`config.mk`:
```
export PLATFORM = ihp-sg13g2
export DESIGN_NAME = calc_sequencer_flat
export DESIGN_NICKNAME = d
export VERILOG_FILES = /design/src/rtl/calc_sequencer_if.sv /design/src/rtl/calc_sequencer.sv /design/src/flat_wrapper.sv
export SDC_FILE = /design/constraint.sdc
export NUM_CORES = 1
export LEC_CHECK = 0
export ABC_AREA = 1
export BUFFER_PORTS_ARGS = -buffer_cell sg13g2_buf_2
export CAP_MARGIN = 20
export CORE_MARGIN = 20
export CORE_UTILIZATION = 45
export CTS_BUF_LIST = sg13g2_buf_16
export CTS_CLUSTER_SIZE = 4
export DETAILED_ROUTE_END_ITERATION = 6
export GPL_ROUTABILITY_DRIVEN = 1
export PLACE_DENSITY = 0.75
export SLEW_MARGIN = 30
export SYNTH_ARGS = -nofsm -noshare
export SYNTH_HDL_FRONTEND = slang
export SYNTH_SLANG_ARGS = --single-unit
export TNS_END_PERCENT = 10
```
`constraint.sdc`:
```
create_clock -name clk -period 2.43 [get_ports clk]
set_input_delay 0.243 -clock clk [delete_from_list [all_inputs] [get_ports clk]]
set_output_delay 0.243 -clock clk [all_outputs]
set_load 0.005 [all_outputs]
```
`src/rtl/calc_sequencer_if.sv`:
```
// Calculator sequencer bus: command frame in, ALU start/done, UART TX handshake, status.
// master = the sequencer itself, slave = the surrounding receive/ALU/TX logic.
interface calc_sequencer_if;
  logic        cmd_valid;
  logic [7:0]  operation;
  logic [7:0]  data_a;
  logic [7:0]  data_b;
  logic        cmd_ready;
  logic        alu_start;
  logic [7:0]  alu_op;
  logic [7:0]  alu_a;
  logic [7:0]  alu_b;
  logic        alu_done;
  logic [15:0] alu_result;
  logic        tx_start;
  logic [7:0]  tx_data;
  logic        tx_busy;
  logic        busy;
  logic        error;
  logic        overrun;

  modport master (
    input  cmd_valid, operation, data_a, data_b, alu_done, alu_result, tx_busy,
    output cmd_ready, alu_start, alu_op, alu_a, alu_b, tx_start, tx_data, busy, error, overrun
  );

  modport slave (
    output cmd_valid, operation, data_a, data_b, alu_done, alu_result, tx_busy,
    input  cmd_ready, alu_start, alu_op, alu_a, alu_b, tx_start, tx_data, busy, error, overrun
  );
endinterface

```
`src/rtl/calc_sequencer.sv`:
```
// Sequences one calculator transaction: accept frame, run ALU, send result MSB first.
// Optional macro CALC_SEQ_CHECKSUM_EN appends an XOR checksum byte to every response.
module calc_sequencer #(
  parameter int unsigned TIMEOUT_CYCLES = 1024,
  parameter logic [7:0]  MAX_OPCODE     = 8'h07
) (
  input logic              clk,
  input logic              reset,
  calc_sequencer_if.master bus
);

  localparam int unsigned TIMER_W = 16;
  localparam int unsigned CNT_W   = 2;
  localparam int unsigned BYTE_W  = 8;
  localparam logic [TIMER_W-1:0] TIMER_LAST = TIMER_W'(TIMEOUT_CYCLES - 1);
  localparam logic [BYTE_W-1:0]  RSP_BAD_OP = 8'hEE;
  localparam logic [BYTE_W-1:0]  RSP_TMO    = 8'hEF;
`ifdef CALC_SEQ_CHECKSUM_EN
  localparam logic [CNT_W-1:0] EXTRA_BYTES = CNT_W'(1);
`else
  localparam logic [CNT_W-1:0] EXTRA_BYTES = CNT_W'(0);
`endif

  typedef enum logic [2:0] {IDLE, LAUNCH, WAIT_ALU, SEND, GAP, WAIT_TX} state_t;

  state_t              state_q, state_d;
  logic [BYTE_W-1:0]   op_q, op_d, a_q, a_d, b_q, b_d;
  logic                alu_start_q, alu_start_d;
  logic                tx_start_q, tx_start_d;
  logic [BYTE_W-1:0]   tx_data_q, tx_data_d;
  logic [TIMER_W-1:0]  timer_q, timer_d;
  logic [CNT_W-1:0]    cnt_q, cnt_d;
  logic [2*BYTE_W-1:0] result_q, result_d;
  logic                short_q, short_d;
  logic                error_q, error_d;
  logic                overrun_q, overrun_d;
  logic [BYTE_W-1:0]   cur_byte_c;
  logic [CNT_W-1:0]    last_idx_c;
  logic [TIMER_W-1:0]  timer_inc_c;

  assign bus.cmd_ready = (state_q == IDLE);
  assign bus.busy      = (state_q != IDLE);
  assign bus.alu_start = alu_start_q;
  assign bus.alu_op    = op_q;
  assign bus.alu_a     = a_q;
  assign bus.alu_b     = b_q;
  assign bus.tx_start  = tx_start_q;
  assign bus.tx_data   = tx_data_q;
  assign bus.error     = error_q;
  assign bus.overrun   = overrun_q;

  // Byte selection: short responses carry only the code in result_q[15:8]
  always_comb begin
    timer_inc_c = timer_q + TIMER_W'(1);
    last_idx_c  = (short_q ? CNT_W'(0) : CNT_W'(1)) + EXTRA_BYTES;
    if (cnt_q == CNT_W'(0)) begin
      cur_byte_c = result_q[15:8];
    end else if (cnt_q == CNT_W'(1) && !short_q) begin
      cur_byte_c = result_q[7:0];
    end else begin
      cur_byte_c = result_q[15:8] ^ (short_q ? BYTE_W'(0) : result_q[7:0]);
    end
  end

  // Next-state and registered-output decode
  always_comb begin
    state_d     = state_q;
    op_d        = op_q;
    a_d         = a_q;
    b_d         = b_q;
    alu_start_d = 1'b0;
    tx_start_d  = 1'b0;
    tx_data_d   = tx_data_q;
    timer_d     = timer_q;
    cnt_d       = cnt_q;
    result_d    = result_q;
    short_d     = short_q;
    error_d     = error_q;
    overrun_d   = overrun_q | (bus.cmd_valid & (state_q != IDLE));
    unique case (state_q)
      IDLE: begin
        if (bus.cmd_valid) begin
          op_d  = bus.operation;
          a_d   = bus.data_a;
          b_d   = bus.data_b;
          cnt_d = CNT_W'(0);
          if (bus.operation > MAX_OPCODE) begin
            result_d = {RSP_BAD_OP, BYTE_W'(0)};
            short_d  = 1'b1;
            state_d  = SEND;
          end else begin
            state_d = LAUNCH;
          end
        end
      end
      LAUNCH: begin
        alu_start_d = 1'b1;
        timer_d     = TIMER_W'(0);
        state_d     = WAIT_ALU;
      end
      WAIT_ALU: begin
        // done has priority over a timeout landing in the same cycle
        if (bus.alu_done) begin
          result_d = bus.alu_result;
          short_d  = 1'b0;
          state_d  = SEND;
        end else if (timer_inc_c == TIMER_LAST) begin
          error_d  = 1'b1;
          result_d = {RSP_TMO, BYTE_W'(0)};
          short_d  = 1'b1;
          state_d  = SEND;
        end else begin
          timer_d = timer_inc_c;
        end
      end
      SEND: begin
        if (!bus.tx_busy) begin
          tx_start_d = 1'b1;
          tx_data_d  = cur_byte_c;
          state_d    = GAP;
        end
      end
      GAP: begin
        state_d = WAIT_TX;
      end
      WAIT_TX: begin
        if (!bus.tx_busy) begin
          if (cnt_q == last_idx_c) begin
            state_d = IDLE;
          end else begin
            cnt_d   = cnt_q + CNT_W'(1);
            state_d = SEND;
          end
        end
      end
      default: state_d = IDLE;
    endcase
  end

  // State and output registers
  always_ff @(posedge clk or posedge reset) begin
    if (reset) begin
      state_q     <= IDLE;
      op_q        <= '0;
      a_q         <= '0;
      b_q         <= '0;
      alu_start_q <= 1'b0;
      tx_start_q  <= 1'b0;
      tx_data_q   <= '0;
      timer_q     <= '0;
      cnt_q       <= '0;
      result_q    <= '0;
      short_q     <= 1'b0;
      error_q     <= 1'b0;
      overrun_q   <= 1'b0;
    end else begin
      state_q     <= state_d;
      op_q        <= op_d;
      a_q         <= a_d;
      b_q         <= b_d;
      alu_start_q <= alu_start_d;
      tx_start_q  <= tx_start_d;
      tx_data_q   <= tx_data_d;
      timer_q     <= timer_d;
      cnt_q       <= cnt_d;
      result_q    <= result_d;
      short_q     <= short_d;
      error_q     <= error_d;
      overrun_q   <= overrun_d;
    end
  end

endmodule

```
`src/flat_wrapper.sv`:
```
// flat-port wrapper written by rule: the top's interface ports become plain ports
module calc_sequencer_flat 
#(
  parameter int unsigned TIMEOUT_CYCLES = 1024,
  parameter logic [7:0]  MAX_OPCODE     = 8'h07
)
  (clk, reset, bus_cmd_valid, bus_operation, bus_data_a, bus_data_b, bus_alu_done, bus_alu_result, bus_tx_busy, bus_cmd_ready, bus_alu_start, bus_alu_op, bus_alu_a, bus_alu_b, bus_tx_start, bus_tx_data, bus_busy, bus_error, bus_overrun);
  calc_sequencer_if bus_i ();
  input logic clk;
  input logic reset;
  input wire logic [$bits(bus_i.cmd_valid)-1:0] bus_cmd_valid;
  input wire logic [$bits(bus_i.operation)-1:0] bus_operation;
  input wire logic [$bits(bus_i.data_a)-1:0] bus_data_a;
  input wire logic [$bits(bus_i.data_b)-1:0] bus_data_b;
  input wire logic [$bits(bus_i.alu_done)-1:0] bus_alu_done;
  input wire logic [$bits(bus_i.alu_result)-1:0] bus_alu_result;
  input wire logic [$bits(bus_i.tx_busy)-1:0] bus_tx_busy;
  output wire logic [$bits(bus_i.cmd_ready)-1:0] bus_cmd_ready;
  output wire logic [$bits(bus_i.alu_start)-1:0] bus_alu_start;
  output wire logic [$bits(bus_i.alu_op)-1:0] bus_alu_op;
  output wire logic [$bits(bus_i.alu_a)-1:0] bus_alu_a;
  output wire logic [$bits(bus_i.alu_b)-1:0] bus_alu_b;
  output wire logic [$bits(bus_i.tx_start)-1:0] bus_tx_start;
  output wire logic [$bits(bus_i.tx_data)-1:0] bus_tx_data;
  output wire logic [$bits(bus_i.busy)-1:0] bus_busy;
  output wire logic [$bits(bus_i.error)-1:0] bus_error;
  output wire logic [$bits(bus_i.overrun)-1:0] bus_overrun;
  assign bus_i.cmd_valid = bus_cmd_valid;
  assign bus_i.operation = bus_operation;
  assign bus_i.data_a = bus_data_a;
  assign bus_i.data_b = bus_data_b;
  assign bus_i.alu_done = bus_alu_done;
  assign bus_i.alu_result = bus_alu_result;
  assign bus_i.tx_busy = bus_tx_busy;
  assign bus_cmd_ready = bus_i.cmd_ready;
  assign bus_alu_start = bus_i.alu_start;
  assign bus_alu_op = bus_i.alu_op;
  assign bus_alu_a = bus_i.alu_a;
  assign bus_alu_b = bus_i.alu_b;
  assign bus_tx_start = bus_i.tx_start;
  assign bus_tx_data = bus_i.tx_data;
  assign bus_busy = bus_i.busy;
  assign bus_error = bus_i.error;
  assign bus_overrun = bus_i.overrun;
  calc_sequencer #(.TIMEOUT_CYCLES(TIMEOUT_CYCLES), .MAX_OPCODE(MAX_OPCODE)) u_core (.clk(clk), .reset(reset), .bus(bus_i));
endmodule
```
=== Yosys cells after proc, flatten, opt, wreduce, memory -nomap -nowiden ===
Index checks and enable logic that the tools add are counted.

* Word-level logic and storage cells: 84
* Output and inout bits: 38
* Bits in registers: 74
* Bits of input ports: 45

* Add/sub/neg operators: 2
* Reductions and logical operators: 15
* Equal/unequal tests: 16
* Magnitude comparators: 1
* Muxes and demuxes: 32
* Bitwise gates (word level): 5

{| class="wikitable"
|+ Operators with widths
! operator !! number
|-
| two-way mux 16 bit || 6
|-
| one-hot mux 16 bit (2 select lines) || 2
|-
| two-way mux 8 bit || 3
|-
| one-hot mux 3 bit (6 select lines) || 1
|-
| adder 16 x 1 -> 16 bit, second input constant || 1
|-
| equality test 16 x 10 -> 1 bit, second input constant || 1
|-
| two-way mux 3 bit || 5
|-
| inequality test 2 bit, second input constant || 6
|-
| AND reduction 4 bit || 3
|-
| two-way mux 2 bit || 5
|-
| greater-than comparator 8 x 3 -> 1 bit, second input constant || 1
|-
| two-way mux 1 bit || 8
|-
| XOR 8 bit || 1
|-
| equality test 3 x 2 -> 1 bit, second input constant || 2
|-
| equality test 3 bit, second input constant || 2
|-
| AND reduction 3 bit || 2
|-
| nonzero test 2 bit || 3
|-
| one-hot mux 2 bit (2 select lines) || 1
|-
| AND reduction 2 bit || 2
|-
| equality test 3 x 1 -> 1 bit, second input constant || 1
|-
| zero test 3 bit || 1
|-
| inequality test 3 x 2 -> 1 bit, second input constant || 1
|-
| nonzero test 3 bit || 1
|-
| adder 2 x 1 -> 2 bit, second input constant || 1
|-
| other kinds (10) || 11
|}

=== Longest topological paths before layout ===
Gate-level depths: netlist (run 1).

* Depth after elaboration: 5
* Mapped depth: 18
* Gate-level depth less buffers: 17

=== Least setup slack after synthesis (run 1) ===
OpenSTA, ideal clock, no wires.

* Path type: reg2reg
* Start: register u_core.timer_q[0]
* End: register u_core.short_q
* Buffers on the path: 2
* Library setup time: 0.120 ns
* Data required time: 2.310 ns
* Cell stages (with the launch flop): 16
* Slack: 0.628 ns
* Data arrival time: 1.683 ns
* Period minus slack after synthesis: 1.802 ns
* Cells stage by stage: dfrbpq_1 > nand2_2 > nor2_2 > nand4_1 > nor3_2 > nand4_1 > nor3_2 > nand2_1 > xnor2_1 > nand2_1 > nand2_2 > nand3_1 > buf_4 > buf_16 > nand2_2 > nand2_1

* Longest elaborated chain between the ends: 4

{| class="wikitable"
|+ Ends and longest elaborated chain
! element !! RTL line !! text
|-
| from (decl) || calc_sequencer.sv:31 || <nowiki>logic [TIMER_W-1:0] timer_q, timer_d;</nowiki>
|-
| from (signal assigned) || calc_sequencer.sv:164 || <nowiki>timer_q <= timer_d;</nowiki>
|-
| adder 16 x 1 -> 16 bit || calc_sequencer.sv:54 || <nowiki>timer_inc_c = timer_q + TIMER_W'(1);</nowiki>
|-
| equality test 16 x 10 -> 1 bit || calc_sequencer.sv:107 || <nowiki>end else if (timer_inc_c == TIMER_LAST) begin</nowiki>
|-
| inequality test 3 x 2 -> 1 bit (no line) || n/a ||
|-
| AND reduction 4 bit (no line) || n/a ||
|-
| to (signal assigned) || calc_sequencer.sv:167 || <nowiki>short_q <= short_d;</nowiki>
|-
| to (decl) || calc_sequencer.sv:34 || <nowiki>logic short_q, short_d;</nowiki>
|}

Every way passes these cells.
A chain may end at the register's enable or synchronous reset.

=== Final worst setup path (run 1) ===
* Start: register u_core.timer_q[0]
* End: register u_core.timer_q[13]

* Longest elaborated chain between the ends: 4
* Elaborated cells between the ends (all ways): 7
* Classes of those cells: add/sub: 1; eq/ne: 2; mux: 3; reduce/logical: 1

{| class="wikitable"
|+ Ends and longest elaborated chain
! element !! RTL line
|-
| adder 16 x 1 -> 16 bit (*) || calc_sequencer.sv:54
|-
| equality test 16 x 10 -> 1 bit or two-way mux 16 bit (tied branches) || calc_sequencer.sv:107
|-
| inequality test 2 bit (no line) or two-way mux 16 bit (tied branches) || n/a
|-
| AND reduction 3 bit (no line) or one-hot mux 16 bit (2 select lines) (tied branches) || n/a
|}

Mark *: on every way between the ends. The rest lies on a longest branch, timed or not. The select of a mux whose other input is x is not followed.

==> results of run 1 <==
[layout make-up]
class | count | area [um2] | share of cell area
sequential | 74 | 3630 | 0.450
multi-input combinational | 247 | 2420 | 0.300
timing repair buffer | 114 | 985 | 0.122
clock buffer | 17 | 771 | 0.0958
inverter | 40 | 218 | 0.0271
clock inverter | 6 | 32.7 | 0.00406
[layer usage]
| metal | share of wire | wire length, um | GRT usage |
|---|---|---|---|
| Metal2 | 0.52 | 6140 | 0.160 |
| Metal4 | 0.018 | 218 | 0 |
| Metal3 | 0.46 | 5490 | 0.105 |
| Metal5 | 0 | 0 | 0 |
[cell usage in the layout (no fill, tap or decap), types with 8 or more instances in the layout]
| cell type | n |
|---|---|
| buf_2 | 83 |
| nand2_1 | 74 |
| dfrbpq_1 | 74 |
| inv_1 | 46 |
| buf_1 | 30 |
| o21ai_1 | 24 |
| mux2_1 | 21 |
| nand3_1 | 21 |
| nor2_1 | 20 |
| buf_16 | 17 |
| xnor2_1 | 15 |
| a21oi_1 | 14 |
| nand2_2 | 14 |
| nand2b_1 | 14 |
| nand4_1 | 13 |
| nor3_1 | 8 |
[registers in the layout (all words and copies together), names as in the netlist]
| signal | flops |
|---|---|
| u_core.cnt_q | 2 |
| u_core.result_q | 16 |
| u_core.bus.error | 1 |
| u_core.bus.tx_start | 1 |
| u_core.bus.tx_data | 8 |
| u_core.bus.alu_op | 8 |
| u_core.short_q | 1 |
| u_core.bus.alu_start | 1 |
| u_core.state_q | 3 |
| u_core.bus.alu_a | 8 |
| u_core.bus.overrun | 1 |
| u_core.bus.alu_b | 8 |
| u_core.timer_q | 16 |
[power by group through the flow]
stage / clock, uW / combinational [uW] / sequential (uW)
after global routing: 1480 / 1330 / 2520
final: 1420 / 1190 / 2480
after detailed placement: 0 / 1200 / 2490
after CTS: 1440 / 1210 / 2480
after global placement: 0 / 1170 / 2480
after floorplan: 0 / 806 / 2460
[kinds of logic after synthesis]
kind of cell | count (synthesis) | synth area share
XOR/XNOR | 15 | 0.0340
AO/OA/AOI/OAI | 39 | 0.0558
multiplexers | 21 | 0.0595
flip-flops | 74 | 0.566
buffers and inverters | 51 | 0.0567
AND/OR/NAND/NOR | 172 | 0.228
[through the flow]
stage | cells | TNS (ns) | power [uW] | hold slack (ns) | utilization
floorplan | 372 | 0 | 3270 | 0.266 | -
global placement | 472 | 0 | 3650 | 0.272 | 0.535
detailed placement | 472 | 0 | 3690 | 0.275 | 0.535
CTS | 495 | 0 | 5130 | 0.186 | 0.594
global route | 498 | -0.00942 | 5330 | 0.191 | 0.596
finish | 498 | 0 | 5090 | 0.200 | 0.596
[critical path, delay by kind of cell (launching register included)]
family / cells / cell delay [ns]
compound gates: 1 / 0.05
flops: 1 / 0.22
simple gates: 11 / 1.11
buf+inv: 5 / 0.65
xor+xnor: 1 / 0.10
[path summary, 6_finish.rpt]
check | from | endpoint
hold reg to reg | u_core.bus.overrun | u_core.bus.overrun
max in group asynchronous | reset | u_core.timer_q[9]
setup / recovery | u_core.timer_q[0] | u_core.timer_q[13]
hold / removal | bus_alu_result[12] | u_core.result_q[12]
setup reg to reg | u_core.timer_q[0] | u_core.timer_q[13]
min in group asynchronous | reset | u_core.bus.alu_a[5]
==> impl_metrics.csv, run 1 <==
group,metric,value,unit
run_status,run_status,"finished with violations",
run_status,violations,"fanout limit",
drt,viasPerCell,5.66,
cells_and_area,n_fill_cell,679,
synthesis,ys_ff_latch,74,
grt,grt_pass1_vias,2898,
sta,worstMarginPinSlew,0.273,ns
synthesis,yosysTopAreaCellShare,0.566,
critical_path,crit_path_top_delay_cell,"dfrbpq_1",
critical_path,cp_cell_sequence,"nand2_2 > nor2_2 > nand4_1 > nor3_2 > nand4_1 > buf_2 > buf_1 > xnor2_1 > nor2_1 > nand2_1 > nor2_2 > nand2_1 > nand2_2 > buf_1 > inv_1 > buf_1 > nand2b_1 > o21ai_1",
sta,drv_fanout,1,
cts,cts_setup_buffers,0,
place,place_area,0.00722,mm2
sta,setup_viol,0,
cts,cts-hold-fix-buffers,0,
grt,antenna_found_initial,0,
critical_path,reg2reg_slack,0.18,ns
critical_path,worstPathArrival,2.34,ns
cts,cts.sinks,74,
cells_and_area,fin_area,0.00805,mm2
drt,dr_total_vias,2818,
synthesis,synthTopCellsByCount,"dfrbpq_1 (74), nand2_1 (74), inv_1 (40)",
critical_path,path_class,"reg2reg",
synthesis,avgSynthCellArea,17.2,um2
synthesis,syn_nets,417,
sta,final.setup_skew,0.00551,ns
drt,first_iter_violations,113,
grt,grt_pass1_wl,18300,um
critical_path,required,2.52,ns
floorplanning,core-area,0.0135,mm2
critical_path,path_max_fanout,7,
drt,ant_nets,0,
critical_path,crit_top_cell,"buf_1",
cells_and_area,fin_nets,539,
drt,wl_per_cell,23.8,um
cells_and_area,antenna_cells,0,
place,preCtsSetupSlack,0.115,ns
floorplanning,start_util,0.474,
synthesis,ys_seq_area_frac,0.566,
power,peakVddDrop,14.8,mV
cts,ctsRootBufferMaster,"buf_16",
synthesis,syn-cell-area,0.00640,mm2
sta,max_freq,444,MHz
synthesis,synth.area.top_cells,"dfrbpq_1 (57%), nand2_1 (8.4%), mux2_1 (5.9%), inv_1 (3.4%), xnor2_1 (3.4%)",
synthesis,yosysTopAreaCell,"dfrbpq_1",
sta,timing.final.ws_setup,0.179,ns
power,p_switching,1210,uW
critical_path,slowest_delay,0.22,ns
power,power_frac_comb,0.233,
grt,grt_use_total,0.0647,
min_path,min_path_cells,3,
power,internal_power,3880,uW
power,seq_power_share,0.487,
cts,cts_tree,"built",
cells_and_area,syn2layout_area_growth,25.7,%
cts,clk_latency,0.21,ns
place,io_buffers,82,
floorplanning,rows,30,
floorplanning,num_io_pins,83,
cells_and_area,drive_gt1_frac,0.239,
drt,totalWireLength,11900,um
grt,overflow,0,
synthesis,synth_top_flop_cell,"dfrbpq_1",
sta,finalCritPeriodShare,0.926,
cts,cts_buffer_depth,2,
job,maxCapViolations,0,
floorplanning,die_y,159,um
floorplanning,dieArea,0.0254,mm2
cts,ctsResizeCount,0,
sta,hold_violations,0,
drt,drc_errors,0,
min_path,hold_path.class,"in2reg",
power,clkPwrFrac,0.279,
sta,fin_crit,2.25,ns
drt,drt_pass1_iterations,4,
power,p_leak,0.401,uW
critical_path,end_kind,"register",
sta,slew_violations,0,
place,dp_hpwl,9200,um
critical_path,worstSetupStartpointType,"register",
place,place_congestion,0.560,
cts,cts_max_level,4,
synthesis,yosysUniqueCellTypes,24,
power,cellPowerDensity,632,mW/mm2
floorplanning,tap_cells,0,
synthesis,synthCells,372,
power,swShare,0.238,
grt,grt_max_degree,17,
cts,clk_pin_slew,0.02,ns
synthesis,ys_warn_count,1,
cts,numCtsBuffers,17,
floorplanning,die-width,159,um
sta,slew-limit-headroom,0.891,
critical_path,reg2reg_depth,18,
Note: power is estimated with default switching activity, not from simulation.
==> run 2: changes to the inputs <==
--- a/config.mk
+++ b/config.mk
@@ -6,15 +6,15 @@
 export NUM_CORES = 1
 export LEC_CHECK = 0
 export ABC_AREA = 1
-export BUFFER_PORTS_ARGS = -buffer_cell sg13g2_buf_2
 export CAP_MARGIN = 20
 export CORE_MARGIN = 20
 export CORE_UTILIZATION = 45
 export CTS_BUF_LIST = sg13g2_buf_16
 export CTS_CLUSTER_SIZE = 4
 export DETAILED_ROUTE_END_ITERATION = 6
+export DONT_BUFFER_PORTS = 1
 export GPL_ROUTABILITY_DRIVEN = 1
-export PLACE_DENSITY = 0.75
+export PLACE_DENSITY = 0.68
 export SLEW_MARGIN = 30
 export SYNTH_ARGS = -nofsm -noshare
 export SYNTH_HDL_FRONTEND = slang
==> impl_metrics.csv, run 2 (synthesized netlist as in run 1, its figures left out) <==
group,metric,value,unit
sta,finalCritPeriodShare,0.875,
power,peakVddDrop,8.60,mV
grt,grt_pass1_wl,17000,um
floorplanning,die-width,159,um
cts,ctsResizeCount,0,
drt,dr_total_vias,2521,
sta,timing.final.ws_setup,0.303,ns
drt,drc_errors,0,
cts,cts_buffer_depth,2,
floorplanning,rows,30,
floorplanning,num_io_pins,83,
grt,grt_pass1_vias,2637,
power,clkPwrFrac,0.291,
floorplanning,start_util,0.474,
min_path,min_path_cells,2,
cells_and_area,syn2layout_area_growth,13.6,%
sta,hold_ws,0.139,ns
critical_path,path_class,"reg2reg",
drt,metal2Wirelength,5680,um
power,internal_power,3720,uW
sta,final.setup_skew,0.0130,ns
critical_path,r2r_start,"u_core.timer_q[2]",
sta,fin_crit,2.13,ns
critical_path,reg2reg_slack,0.30,ns
critical_path,cp_cell_sequence,"nand2_2 > nor2_2 > nand4_1 > nor3_2 > nand4_1 > nor3_2 > nand2_1 > xnor2_1 > nand2_1 > nand2_2 > inv_1 > buf_1 > nand3_1 > o21ai_1",
cells_and_area,layout_common_cells,"nand2_1 (74), dfrbpq_1 (74), inv_1 (46), buf_1 (28), o21ai_1 (24)",
cells_and_area,final_core_util,0.539,
sta,drv_fanout,1,
floorplanning,core-area,0.0135,mm2
run_status,run_status,"finished with violations",
power,seq_power_share,0.519,
sta,slew-limit-headroom,0.892,
grt,grt_use_total,0.0597,
place,dp_hpwl,8630,um
cells_and_area,drive_gt1_frac,0.0872,
critical_path,slowest_delay,0.25,ns
drt,viasPerCell,6.10,
grt,antenna_found_initial,0,
critical_path,worstPathArrival,2.20,ns
cts,clk_pin_slew,0.02,ns
min_path,hold_path.class,"in2reg",
critical_path,startpoint,"u_core.timer_q[2]",
power,swShare,0.237,
cts,cts-hold-fix-buffers,0,
place,preCtsSetupSlack,0.303,ns
power,p_leak,0.439,uW
cts,cts_tree,"built",
sta,grt_setup_unrepaired,"no",
drt,drt_pass1_iterations,4,
place,place_congestion,0.557,
drt,first_iter_violations,82,
job,maxCapViolations,0,
sta,hold_violations,0,
cts,cts_setup_buffers,0,
critical_path,worstSetupStartpointType,"register",
power,power.total,4870,uW
drt,route.metal3.wl,5180,um
drt,wl_metal4,77,um
grt,overflow,0,
cells_and_area,n_fill_cell,717,
cts,numCtsBuffers,17,
critical_path,path_depth,14,
power,cellPowerDensity,669,mW/mm2
cells_and_area,fin_nets,454,
floorplanning,dieArea,0.0254,mm2
critical_path,worst-path-buf-inv,2,
grt,grt_max_degree,17,
min_path,holdCritStartpoint,"bus_alu_result[5]",
sta,slew_violations,0,
sta,worstMarginPinSlew,0.271,ns
critical_path,path_max_fanout,7,
sta,max_freq,470,MHz
cts,cts.sinks,74,
place,io_buffers,0,
cells_and_area,seq_area,0.00363,mm2
power,p_switching,1150,uW
drt,totalWireLength,10900,um
cells_and_area,reg.largest.list,"u_core.result_q: 16 flops, u_core.timer_q: 16 flops",
drt,ant_nets,0,
sta,setup_viol,0,
power,power_frac_comb,0.190,
critical_path,reg2reg_depth,14,
critical_path,crit_family,"simple AND/OR/NAND/NOR gates",
floorplanning,tap_cells,0,
cts,clk_latency,0.22,ns
cells_and_area,antenna_cells,0,
sta,fin_tns_setup,0,ns
cts,cts_max_level,4,
critical_path,end_kind,"register",
critical_path,required,2.51,ns
run_status,violations,"fanout limit",
critical_path,crit_path_top_delay_cell,"nand4_1",
drt,wl_per_cell,26.5,um
floorplanning,die_y,159,um
cells_and_area,multi_input_area,0.00242,mm2
cts,ctsRootBufferMaster,"buf_16",
run 2: cell count changes in the layout (fill, tap and decap cells not counted), sizes merged:
cell	delta
buf	-85
run 2: worst register-to-register path: stages (launching register included):
cell,delay (ns)
dfrbpq_1,0.22
nand2_2,0.08
nor2_2,0.10
nand4_1,0.24
nor3_2,0.18
nand4_1,0.25
nor3_2,0.14
nand2_1,0.09
xnor2_1,0.13
nand2_1,0.06
nand2_2,0.08
inv_1,0.11
buf_1,0.17
nand3_1,0.10
o21ai_1,0.05
run 2: layout make-up:
type                       instances  share of cell area
multi-input combinational        247               0.332
clock buffer                      17               0.106
sequential                        74               0.498
clock inverter                     6             0.00449
inverter                          40              0.0299
timing repair buffer              29              0.0292
run 2: per-layer routing:
metal,track usage,part of all wire
Metal5,0,0
Metal4,0,0.0070
Metal3,0.100,0.47
Metal2,0.143,0.52
run 2: final timing paths:
kind / end
worst max-delay path: u_core.timer_q[8]
worst min-delay path: u_core.result_q[5]
worst max register to register: u_core.timer_q[8]
worst min register to register: u_core.result_q[10]
max in group asynchronous: u_core.timer_q[1]
min in group asynchronous: u_core.bus.alu_b[6]
run 2: metrics by stage:
step	area, um2	std cells
5_1_grt	7280	413
2_1_floorplan	6400	372
4_1_cts	7280	413
6_report	7280	413
3_5_place_dp	6470	390
3_3_place_gp	6470	390
run 2: power by group through the flow:
stage	clock network, uW	logic, uW	registers, uW
after global placement	0	905	2550
after global routing	1480	1050	2580
final	1420	926	2530
after detailed placement	0	923	2550
after CTS	1440	934	2550
after floorplan	0	806	2460
==> run 3: changes to the inputs <==
--- a/config.mk
+++ b/config.mk
@@ -15,6 +15,7 @@
 export DONT_BUFFER_PORTS = 1
 export GPL_ROUTABILITY_DRIVEN = 1
 export PLACE_DENSITY = 0.68
+export REMOVE_ABC_BUFFERS = 1
 export SLEW_MARGIN = 30
 export SYNTH_ARGS = -nofsm -noshare
 export SYNTH_HDL_FRONTEND = slang
==> impl_metrics.csv, run 3 (synthesized netlist as in run 1, its figures left out) <==
group,metric,value,unit
cells_and_area,layout_common_cells,"nand2_1 (74), dfrbpq_1 (74), inv_1 (46), buf_1 (32), o21ai_1 (24)",
cts,cts_buffer_depth,2,
sta,slew-limit-headroom,0.827,
sta,fin_crit,2.16,ns
min_path,holdCritStartpoint,"bus_alu_result[12]",
drt,drc_errors,0,
place,preCtsSetupSlack,0.195,ns
drt,viasPerCell,6.09,
grt,grt_max_degree,17,
power,p_leak,0.440,uW
cts,ctsResizeCount,0,
critical_path,r2r_start,"u_core.timer_q[0]",
sta,hold_ws,0.141,ns
floorplanning,tap_cells,0,
cts,cts_setup_buffers,0,
floorplanning,core-area,0.0135,mm2
sta,timing.final.ws_setup,0.265,ns
sta,setup_viol,0,
floorplanning,rows,30,
place,io_buffers,0,
grt,grt_pass1_wl,17900,um
floorplanning,num_io_pins,83,
cts,cts_max_level,4,
critical_path,path_max_fanout,8,
cells_and_area,antenna_cells,0,
cts,cts_tree,"built",
drt,drt_pass1_iterations,4,
grt,grt_use_total,0.0625,
min_path,min_path_cells,2,
min_path,hold_path.class,"in2reg",
critical_path,path_class,"reg2reg",
drt,wl_per_cell,27.3,um
sta,slew_violations,0,
drt,first_iter_violations,97,
sta,finalCritPeriodShare,0.891,
sta,final.setup_skew,0.00465,ns
floorplanning,die-width,159,um
cells_and_area,drive_gt1_frac,0.0841,
sta,grt_setup_unrepaired,"no",
sta,drv_fanout,1,
grt,grt_pass1_vias,2636,
critical_path,worstSetupStartpointType,"register",
power,power.total,4880,uW
cells_and_area,final_core_util,0.540,
floorplanning,start_util,0.474,
drt,ant_nets,0,
grt,overflow,0,
grt,antenna_found_initial,0,
cts,clk_pin_slew,0.02,ns
sta,hold_violations,0,
job,maxCapViolations,0,
place,place_congestion,0.587,
power,cellPowerDensity,669,mW/mm2
cells_and_area,n_fill_cell,710,
power,peakVddDrop,13.7,mV
min_path,min_to,"u_core.result_q[12]",
floorplanning,dieArea,0.0254,mm2
cts,cts.sinks,74,
cells_and_area,reg.largest.list,"u_core.result_q: 16 flops, u_core.timer_q: 16 flops",
drt,dr_total_vias,2535,
cts,numCtsBuffers,17,
critical_path,required,2.52,ns
cts,clk_latency,0.21,ns
sta,fin_tns_setup,0,ns
run_status,run_status,"finished with violations",
cells_and_area,fin_nets,457,
critical_path,reg2reg_depth,14,
critical_path,worstReg2RegEnd,"u_core.result_q[4]",
drt,totalWireLength,11400,um
floorplanning,die_y,159,um
cells_and_area,syn2layout_area_growth,13.9,%
place,dp_hpwl,9030,um
sta,worstMarginPinSlew,0.434,ns
cts,cts-hold-fix-buffers,0,
critical_path,reg2reg_slack,0.27,ns
run_status,violations,"fanout limit",
critical_path,end_kind,"register",
cts,ctsRootBufferMaster,"buf_16",
critical_path,worstPathArrival,2.25,ns
sta,max_freq,462,MHz
==> run 3: cell count changes in the layout (fill, tap and decap cells not counted), sizes merged <==
| cell | previous run | this run |
|---|---|---|
| buf | 46 | 49 |
==> run 3: layout make-up <==
cell class	instances	area, um2	area share
Sequential cell	74	3630	0.497
Multi-Input combinational cell	247	2420	0.331
Clock buffer	17	771	0.106
Timing Repair Buffer	32	232	0.0318
Inverter	40	218	0.0298
Clock inverter	6	32.7	0.00448
==> run 3: critical path, stage by stage, from the launching register on <==
cell and delay, ns:
dfrbpq_1 0.23, nand2_2 0.08, nor2_2 0.10, nand4_1 0.17, nor3_2 0.18, nand4_1 0.25
nor3_2 0.13, nand2_1 0.09, xnor2_1 0.12, nand2_1 0.09, nand2_2 0.08, nand3_1 0.20
buf_1 0.21, nand2_1 0.06, nand2_1 0.05
==> run 3: stage by stage <==
stage	instances	area, um2
after floorplan	361	6260
after global placement	392	6480
after detailed placement	392	6480
after CTS	415	7290
after global routing	416	7300
final	416	7300
==> run 3: routing by layer <==
layer | track usage | wire [um]
Metal2 | 0.146 | 5630
Metal3 | 0.108 | 5630
Metal4 | 0 | 95
Metal5 | 0 | 0
==> run 3: power by group <==
part	internal (uW)	switching (uW)
sequential	2310	233
combinational	392	535
clock	1010	399
==> run 3: worst max-delay path by stage <==
stage / start / to / slack, ns / cells after the start
floorplan: u_core.timer_q[0] / u_core.result_q[10] / 0.22 / 13
global placement: u_core.timer_q[0] / u_core.timer_q[2] / 0.36 / 14
detailed placement: u_core.timer_q[0] / u_core.result_q[4] / 0.20 / 14
CTS: u_core.timer_q[0] / u_core.result_q[4] / 0.18 / 14
global route: u_core.timer_q[0] / u_core.result_q[4] / 0.06 / 14
finish: u_core.timer_q[0] / u_core.result_q[4] / 0.27 / 14
